--- config.mk ---
export PLATFORM = ihp-sg13g2
export DESIGN_NAME = fetch_sequencer
export DESIGN_NICKNAME = d
export VERILOG_FILES = /design/src/rtl/fetch_sequencer_pkg.sv /design/src/rtl/fetch_sequencer_incr.sv /design/src/rtl/fetch_sequencer.sv
export SDC_FILE = /design/constraint.sdc
export NUM_CORES = 1
export LEC_CHECK = 0
export ABC_AREA = 0
export BUFFER_PORTS_ARGS = -buffer_cell sg13g2_buf_4
export CAP_MARGIN = 25
export CORE_MARGIN = 25
export CORE_UTILIZATION = 45
export CTS_BUF_LIST = sg13g2_buf_8
export CTS_CLUSTER_SIZE = 4
export DETAILED_ROUTE_END_ITERATION = 7
export PLACE_DENSITY_LB_ADDON = 0.12
export SYNTH_ARGS = -nofsm -noshare
export SYNTH_HDL_FRONTEND = slang
export SYNTH_SLANG_ARGS = --single-unit
--- constraint.sdc ---
create_clock -name clk_i -period 3.61 [get_ports clk_i]
set_input_delay 0.1805 -clock clk_i [delete_from_list [all_inputs] [get_ports clk_i]]
set_output_delay 0.1805 -clock clk_i [all_outputs]
set_load 0.005 [all_outputs]
--- src/rtl/fetch_sequencer_pkg.sv ---
// Shared definitions for the instruction-fetch sequencer: FSM state encoding and default reset PC.
package fetch_sequencer_pkg;

  typedef enum logic [1:0] {
    StIdle  = 2'd0,
    StFetch = 2'd1,
    StStall = 2'd2
  } fetch_state_e;

  localparam logic [31:0] DefaultResetPc = 32'h0000_0000;

endpackage

--- src/rtl/fetch_sequencer_incr.sv ---
// PC incrementer: next sequential word address, wrapping modulo 2^Width.
module fetch_sequencer_incr #(
  parameter int unsigned Width = 32
) (
  input  logic [Width-1:0] pcin_i,
  output logic [Width-1:0] pcout_o
);

  assign pcout_o = pcin_i + Width'(1);

endmodule

--- src/rtl/fetch_sequencer.sv ---
// IF-stage PC sequencer with req/ack instruction-memory handshake, stall hold and redirect.
// Optional performance counters (fetch_cnt_o, stall_cnt_o) are built when FETCH_PERF_CNT_EN is defined.
module fetch_sequencer
  import fetch_sequencer_pkg::*;
#(
  parameter int unsigned       Width   = 32,
  parameter logic [Width-1:0] ResetPc = Width'(DefaultResetPc)
) (
  input  logic             clk_i,
  input  logic             rst_ni,
`ifdef FETCH_PERF_CNT_EN
  output logic [31:0]      fetch_cnt_o,
  output logic [31:0]      stall_cnt_o,
`endif
  input  logic             stall_i,
  input  logic             pcsrc_i,
  input  logic [Width-1:0] target_i,
  output logic             imem_req_o,
  output logic [Width-1:0] imem_addr_o,
  input  logic             imem_ack_i,
  input  logic [Width-1:0] imem_data_i,
  output logic             if_valid_o,
  output logic [Width-1:0] if_instr_o,
  output logic [Width-1:0] if_pc_o,
  output logic [Width-1:0] if_npc_o
);

  fetch_state_e     state_q, state_d;
  logic [Width-1:0] pc_q, pc_d;
  logic             valid_q, valid_d;
  logic [Width-1:0] instr_q, instr_d;
  logic [Width-1:0] ipc_q, ipc_d;
  logic [Width-1:0] inpc_q, inpc_d;
  logic [Width-1:0] pc_inc;
  logic             accept;

  fetch_sequencer_incr #(
    .Width (Width)
  ) u_incr (
    .pcin_i  (pc_q),
    .pcout_o (pc_inc)
  );

  // Request is withdrawn while a held instruction is still waiting on IF/ID.
  assign imem_req_o  = (state_q == StFetch) && !(valid_q && stall_i);
  assign imem_addr_o = pc_q;
  assign accept      = imem_req_o && imem_ack_i && !pcsrc_i;

  always_comb begin
    state_d = state_q;
    pc_d    = pc_q;
    valid_d = valid_q;
    instr_d = instr_q;
    ipc_d   = ipc_q;
    inpc_d  = inpc_q;
    unique case (state_q)
      StIdle: state_d = StFetch;
      StFetch: begin
        if (pcsrc_i) begin
          pc_d    = target_i;
          valid_d = 1'b0;
        end else if (accept) begin
          instr_d = imem_data_i;
          ipc_d   = pc_q;
          inpc_d  = pc_inc;
          valid_d = 1'b1;
          pc_d    = pc_inc;
          state_d = stall_i ? StStall : StFetch;
        end else if (valid_q && stall_i) begin
          state_d = StStall;
        end else if (valid_q) begin
          valid_d = 1'b0;
        end
      end
      StStall: begin
        if (pcsrc_i) begin
          pc_d    = target_i;
          valid_d = 1'b0;
          state_d = StFetch;
        end else if (!stall_i) begin
          valid_d = 1'b0;
          state_d = StFetch;
        end
      end
      default: state_d = StIdle;
    endcase
  end

  always_ff @(posedge clk_i) begin
    if (!rst_ni) begin
      state_q <= StIdle;
      pc_q    <= ResetPc;
      valid_q <= 1'b0;
      instr_q <= '0;
      ipc_q   <= '0;
      inpc_q  <= '0;
    end else begin
      state_q <= state_d;
      pc_q    <= pc_d;
      valid_q <= valid_d;
      instr_q <= instr_d;
      ipc_q   <= ipc_d;
      inpc_q  <= inpc_d;
    end
  end

  assign if_valid_o = valid_q;
  assign if_instr_o = instr_q;
  assign if_pc_o    = ipc_q;
  assign if_npc_o   = inpc_q;

`ifdef FETCH_PERF_CNT_EN
  logic [31:0] fetch_cnt_q, fetch_cnt_d;
  logic [31:0] stall_cnt_q, stall_cnt_d;

  always_comb begin
    fetch_cnt_d = fetch_cnt_q;
    stall_cnt_d = stall_cnt_q;
    if (accept && (fetch_cnt_q != 32'hFFFF_FFFF)) begin
      fetch_cnt_d = fetch_cnt_q + 32'd1;
    end
    if ((state_q == StStall) && (stall_cnt_q != 32'hFFFF_FFFF)) begin
      stall_cnt_d = stall_cnt_q + 32'd1;
    end
  end

  always_ff @(posedge clk_i) begin
    if (!rst_ni) begin
      fetch_cnt_q <= '0;
      stall_cnt_q <= '0;
    end else begin
      fetch_cnt_q <= fetch_cnt_d;
      stall_cnt_q <= stall_cnt_d;
    end
  end

  assign fetch_cnt_o = fetch_cnt_q;
  assign stall_cnt_o = stall_cnt_q;
`endif

endmodule

==> qor.txt, run 1 <==
Cts bufs inserted = 49
Ant. Diodes = 0
Wire per inst = 27.3 um
Largest net degree at the start of global routing = 17
Worst hold slack = 48.6 ps
Crit. End Element = flop
Clk root buf = buf_8
Layout area overhead = 36.9%
Via-to-Cell Ratio = 5.51
Crit path kind = flop to flop
Synthesized area = 12800 sq um
Max_cap viols = 0
Nets = 1257
Crit Path Max Fanout = 8
FMAX = 540 MHz
Routed Wire Length = 32500 um
Critical path required time = 3790 ps
Die ar. = 47700 sq um
Fill cells = 1499
Most used DFF post-synth = dfrbpq_1
H-tree Lvls = 5
Mean area per synthesized cell = 15.7 sq um
Vias = 6551
PD cells = 226 nW/um^2
Failing checks = max-fanout violations
Placement-stage cell area = 16300 sq um
Pins over their fanout limit = 1
Starting DRT DRC Count = 291
Clk_skew = 7.20 ps
Die Y = 218 um
Sw Share = 0.183
Core Region = 27900 sq um
Type of origin of the critical path = flop
Num ports = 199
Reg power frac = 0.533
Placed insts = 1137
CTS Buffer Depth = 3
Die Span X = 218 um
DP HPWL = 26000 um
Cts hold-fix bufs = 0
Synth warnings = 1
Sequential fraction of the synthesis area = 0.503
Data arrival time of the worst path = 2030 ps
Grt total ovfl = 0
Combinational share of power = 0.091
Row count = 44
Setup violations, final = 0
Initial antenna violation count = 0
Crit share post-route = 0.513
Lkg Pwr = 763 nW
Setup_tns = 0 ps
Drt first pass iters = 5
Clock latency on the worst-skew pair = 300 ps
Reg clk slew, reported paths = 20 ps
# port buffers = 198
Tapcells = 0
Final min period = 1850 ps
Layout cell share with drive strength beyond 1 = 0.212
CTS tree = built
Psw = 0.000723 W
Design Area, Final = 17500 sq um
PnR Total Power = 0.00394 W
Worst vdd ir = 2930 uV
Final Non-Filler Cells = 1189
Antenna Violating Nets Remaining = 0
Yosys cell types = 31
Relative slew slack = 0.796
Slew Limit Fails = 0
Post-CTS resize count = 0
RSZ-0062 raised after global routing = false
Least-Margin Pin Slew = 511 ps
Gpl congestion = 0.568
Post-CTS setup buffers = 0
Mapped Cells = 812
Outcome = finished, violations left
Clock sink total = 131
Number of synthesized register bits = 131
Number of remaining DRC errors = 0
Clock power share = 0.377
All-layer global routing usage = 0.0902
Int Pwr = 0.00322 W
Initial core utilization = 0.457
Vias in the first global route = 6877
First-pass GRT wire length = 49000 um
Fin. Hold Viols = 0
Worst hold path class = primary input to flop
==> per-layer routing <==
layer | global-route usage | vias up | share of wire | wire [um]
Metal5 | 0 | - | 0 | 0
Metal4 | 0.00110 | 0 | 0.022 | 721
Metal1 | - | 3481 | - | -
Metal2 | 0.215 | 2964 | 0.51 | 16600
Metal3 | 0.151 | 106 | 0.47 | 15100
==> cells in the final DEF, fill, tap and decap left out, types with 4 or more instances in the layout <==
| cell | count |
|---|---|
| a22oi_1 | 9 |
| nor4_1 | 8 |
| or2_1 | 9 |
| nor2b_1 | 4 |
| tiehi | 131 |
| buf_1 | 84 |
| mux2_1 | 16 |
| buf_8 | 49 |
| dfrbpq_1 | 131 |
| xnor2_1 | 16 |
| nor2_1 | 43 |
| xor2_1 | 14 |
| nand2_1 | 164 |
| nor4_2 | 4 |
| a21oi_1 | 127 |
| inv_1 | 16 |
| nor3_1 | 26 |
| and2_1 | 26 |
| o21ai_1 | 55 |
| nand2b_1 | 5 |
| nand4_1 | 20 |
| nand3_1 | 17 |
| buf_4 | 198 |
==> power by group through the flow <==
| stage | Sequential, W | Combinational, W | Clock [W] |
|---|---|---|---|
| final | 0.00210 | 0.000358 | 0.00149 |
| after global placement | 0.00211 | 0.000359 | 0 |
| after global routing | 0.00211 | 0.000398 | 0.00156 |
| after CTS | 0.00210 | 0.000361 | 0.00150 |
| after floorplan | 0.00209 | 0.000207 | 0 |
| after detailed placement | 0.00212 | 0.000359 | 0 |
==> sequential cells by signal, summed over array words and instances (netlist names) <==
name	flops
if_instr_o	32
if_npc_o	32
if_pc_o	32
imem_addr_o	32
state_q	2
if_valid_o	1
==> area by class of cell <==
class	count	area, sq um	area share
timing repair buffer	282	3480	0.199
sequential	131	6420	0.367
tie	131	951	0.0544
clock buffer	49	1160	0.0661
inverter	13	70.8	0.00405
multi-input combinational	580	5390	0.308
clock inverter	3	16.3	0.000934
==> cell usage after synthesis, types with 16 or more instances <==
library cell,instances,area share
nand2_1,164,0.093
dfrbpq_1,131,0.50
a21oi_1,127,0.090
o21ai_1,55,0.039
buf_1,48,0.027
nor2_1,43,0.024
and2_1,26,0.018
nor3_1,26,0.018
buf_2,21,0.015
nand4_1,20,0.017
nand3_1,17,0.012
mux2_1,16,0.023
xnor2_1,16,0.018
==> cells by family after synthesis <==
family          Yosys count  synth area share
other cells               1          0.000568
flops                   131             0.503
xor+xnor                 30            0.0341
buf+inv                 100            0.0746
compound gates          197             0.143
mux                      16            0.0227
simple gates            337             0.222
==> metrics by stage <==
step / setup WS, ps / utilization
after floorplan: 2340 / -
after global placement: 1830 / 0.584
after detailed placement: 1760 / 0.584
after CTS: 1750 / 0.626
after global routing: 1580 / 0.626
final: 1760 / 0.626
==> worst paths after layout <==
kind | to | slack [ps] | depth (start not counted) | startpoint
worst max-delay path | if_npc_o[21]$_SDFFE_PN0P_ | 1760 | 6 | imem_addr_o[10]$_SDFFE_PN0P_
worst max register to register | if_npc_o[21]$_SDFFE_PN0P_ | 1760 | 6 | imem_addr_o[10]$_SDFFE_PN0P_
worst min register to register | if_instr_o[18]$_SDFFE_PN0P_ | 300 | 2 | if_instr_o[18]$_SDFFE_PN0P_
worst min-delay path | if_instr_o[5]$_SDFFE_PN0P_ | 50 | 3 | imem_data_i[5]
==> critical path: stages, from the launching register on <==
cell and delay [ps]:
dfrbpq_1 260, nand4_1 480, nor3_2 300, buf_1 240, nand4_1 220, xor2_1 150
a21oi_1 80
No activity file was read; power rests on OpenSTA's default activity.
==> run 2, diff against run 1 <==
clock period = 1.8 ns   (was 3.61 ns; I/O delays follow)
==> qor.txt, run 2 (synthesis gave the netlist of run 1 again) <==
Reg clk slew, reported paths = 30 ps (about the same)
Metal3 Usage GRT = 0.156 (+0.00473)
Combinational share of power = 0.101 (+0.010)
Nets = 1319 (+4.9%)
Reg2Reg Launch Point = state_q[0]$_SDFFE_PN0P_
Clk root buf = buf_8
Die Span X = 218 um (unchanged)
Initial antenna violation count = 0 (unchanged)
Crit path max-delay family = simple AND/OR/NAND/NOR gates
Clock sink total = 131 (unchanged)
Grt total ovfl = 0 (unchanged)
Pre-CTS setup slack = 186 ps (-1580 ps)
Max_cap viols = 0 (unchanged)
Crit share post-route = 0.887 (+0.374)
PD cells = 436 nW/um^2 (+93%)
CTS tree = built
Commonest cells after routing, fill and taps aside = 201 x buf_4, 164 x nand2_1, 131 x dfrbpq_1, 131 x tiehi, 127 x a21oi_1
Clk_skew = 6.68 ps (-0.513 ps)
Tapcells = 0 (unchanged)
Crit. End Element = flop
Reg power frac = 0.527 (-0.006)
Antenna Violating Nets Remaining = 0 (unchanged)
Num ports = 199 (unchanged)
Drt first pass iters = 5 (unchanged)
Setup violations, final = 0 (unchanged)
R2r setup slk = 200 ps (-1550 ps)
Via-to-Cell Ratio = 5.49 (-0.34%)
# port buffers = 198 (unchanged)
WL Metal3 = 15700 um (+3.9%)
End of the worst register-to-register path = if_pc_o[22]$_SDFFE_PN0P_
Levels on crit path = 6 (unchanged)
Most common cell after layout, fill and taps aside = buf_4
Fin. Hold Viols = 0 (unchanged)
Sw Share = 0.183 (-0.000760)
Design Area, Final = 18300 sq um (+4.7%)
Ant. Diodes = 0 (unchanged)
Psw = 0.00146 W (+100%)
Core Util, Final = 0.655 (+0.0292)
Worst Setup SP = state_q[0]$_SDFFE_PN0P_
DR WL Metal4 = 823 um (+14%)
Vias in the first global route = 7191 (+4.6%)
Gr busiest metal = Metal2
Slew Limit Fails = 0 (unchanged)
Crit-path most repeated cell = buf_1
Worst setup endpoint = if_pc_o[22]$_SDFFE_PN0P_
Data arrival time of the worst path = 1770 ps (-260 ps)
Routed Wire Length = 33900 um (+4.3%)
FMAX = 626 MHz (+16%)
Pins over their fanout limit = 1 (unchanged)
Placement-stage cell area = 16600 sq um (+1.6%)
Vias = 6869 (+4.9%)
Placed insts = 1165 (+2.5%)
H-tree Lvls = 5 (unchanged)
Setup_tns = 0 ps (unchanged)
DP HPWL = 25900 um (-0.44%)
Number of remaining DRC errors = 0 (unchanged)
Int Pwr = 0.00652 W (+100%)
Failing checks = max-fanout violations
Least-Margin Pin Slew = 437 ps (-74.2 ps)
Layout area overhead = 43.3%
RSZ-0062 raised after global routing = false
Worst reg2reg path depth = 6 (unchanged)
Metal2 Wirelength = 17300 um (+4.2%)
Die ar. = 47700 sq um (unchanged)
Final Non-Filler Cells = 1251 (+5.2%)
Core Region = 27900 sq um (unchanged)
Wire per inst = 27.1 um (-0.89%)
Crit Path Max Fanout = 8 (unchanged)
Post-CTS resize count = 0 (unchanged)
Final min period = 1600 ps (-257 ps)
Worst vdd ir = 10500 uV (+260%)
Metal4 usage = 0.00322 (+0.00211)
Crit path kind = flop to flop
CTS Buffer Depth = 3 (unchanged)
Critical path required time = 1970 ps (-1820 ps)
Clock latency on the worst-skew pair = 300 ps (about the same)
Relative slew slack = 0.826 (+0.0296)
Starting DRT DRC Count = 334 (+15%)
Setup ws final = 204 ps (-1550 ps)
Largest net degree at the start of global routing = 17 (unchanged)
Slowest CP cell = nand4_1
Clock power share = 0.372 (-0.005)
Crit path largest cell delay = 420 ps (-60 ps)
Buf+Inv Stages, Crit Path = 2 (+1)
Row count = 44 (unchanged)
Lkg Pwr = 735 nW (-3.7%)
Grt Metal2 use = 0.225 (+0.00956)
Cts bufs inserted = 49 (unchanged)
Worst hold path class = primary input to flop
Crit path cell chain = nor2b_1 > nand4_1 > buf_1 > buf_1 > nand2_1 > a21oi_1
Layout cell share with drive strength beyond 1 = 0.213 (+0.00149)
All-layer global routing usage = 0.0941 (+0.00390)
Initial core utilization = 0.457 (unchanged)
Outcome = finished, violations left
First-pass GRT wire length = 51000 um (+4.2%)
Die Y = 218 um (unchanged)
Type of origin of the critical path = flop
Gpl congestion = 0.568 (about the same)
==> run 2: changes by cell type in the layout (fill, tap and decap cells not counted), sizes merged <==
cell,previous run,this run
buf,331,359
dlygate4sd3,0,34
==> run 2: per-layer routing <==
metal	up-vias	part of all wire
Metal1	3585	-
Metal2	3163	0.51
Metal3	121	0.46
Metal4	0	0.024
Metal5	-	0
==> run 2: repair_timing <==
action | CTS | global route
setup endpoints to repair | 0 | 0
hold endpoints to repair | 38 | 0
setup buffers | 0 | 0
hold buffers | 34 | 0
==> run 2: worst min-delay path by stage <==
| stage | from | to | cells past startpoint |
|---|---|---|---|
| 2_1_floorplan | imem_data_i[0] | if_instr_o[0]$_SDFFE_PN0P_ | 2 |
| 3_3_place_gp | imem_data_i[1] | if_instr_o[1]$_SDFFE_PN0P_ | 3 |
| 3_5_place_dp | imem_data_i[2] | if_instr_o[2]$_SDFFE_PN0P_ | 3 |
| 4_1_cts | target_i[13] | imem_addr_o[13]$_SDFFE_PN0P_ | 3 |
| 5_1_grt | target_i[21] | imem_addr_o[21]$_SDFFE_PN0P_ | 3 |
| 6_report | target_i[13] | imem_addr_o[13]$_SDFFE_PN0P_ | 3 |
==> run 2: stage by stage <==
stage          hold WS [ps]  power [W]
2_1_floorplan           196    0.00461
3_3_place_gp            260    0.00498
3_5_place_dp            266    0.00499
4_1_cts                4.91    0.00801
5_1_grt                4.03    0.00825
6_report               23.4    0.00797
==> run 2: final cells by class <==
type	count	area, sq um
inverters	13	70.8
tie cells	131	951
multi-input cells	580	5390
repair buffers	344	4300
flip-flops and latches	131	6420
clock inverters	3	16.3
clock buffers	49	1160
fillers	1433	9640
==> run 2: power groups by stage <==
stage / Combinational, W / Clock, W / Sequential [W]
5_1_grt: 0.000884 / 0.00315 / 0.00422
3_3_place_gp: 0.000749 / 0 / 0.00423
2_1_floorplan: 0.000415 / 0 / 0.00420
3_5_place_dp: 0.000752 / 0 / 0.00423
6_report: 0.000803 / 0.00296 / 0.00420
4_1_cts: 0.000804 / 0.00300 / 0.00420
==> run 2: worst min-delay path, stage by stage <==
cell and delay, ps:
buf_4 60, o21ai_1 90, a221oi_1 60
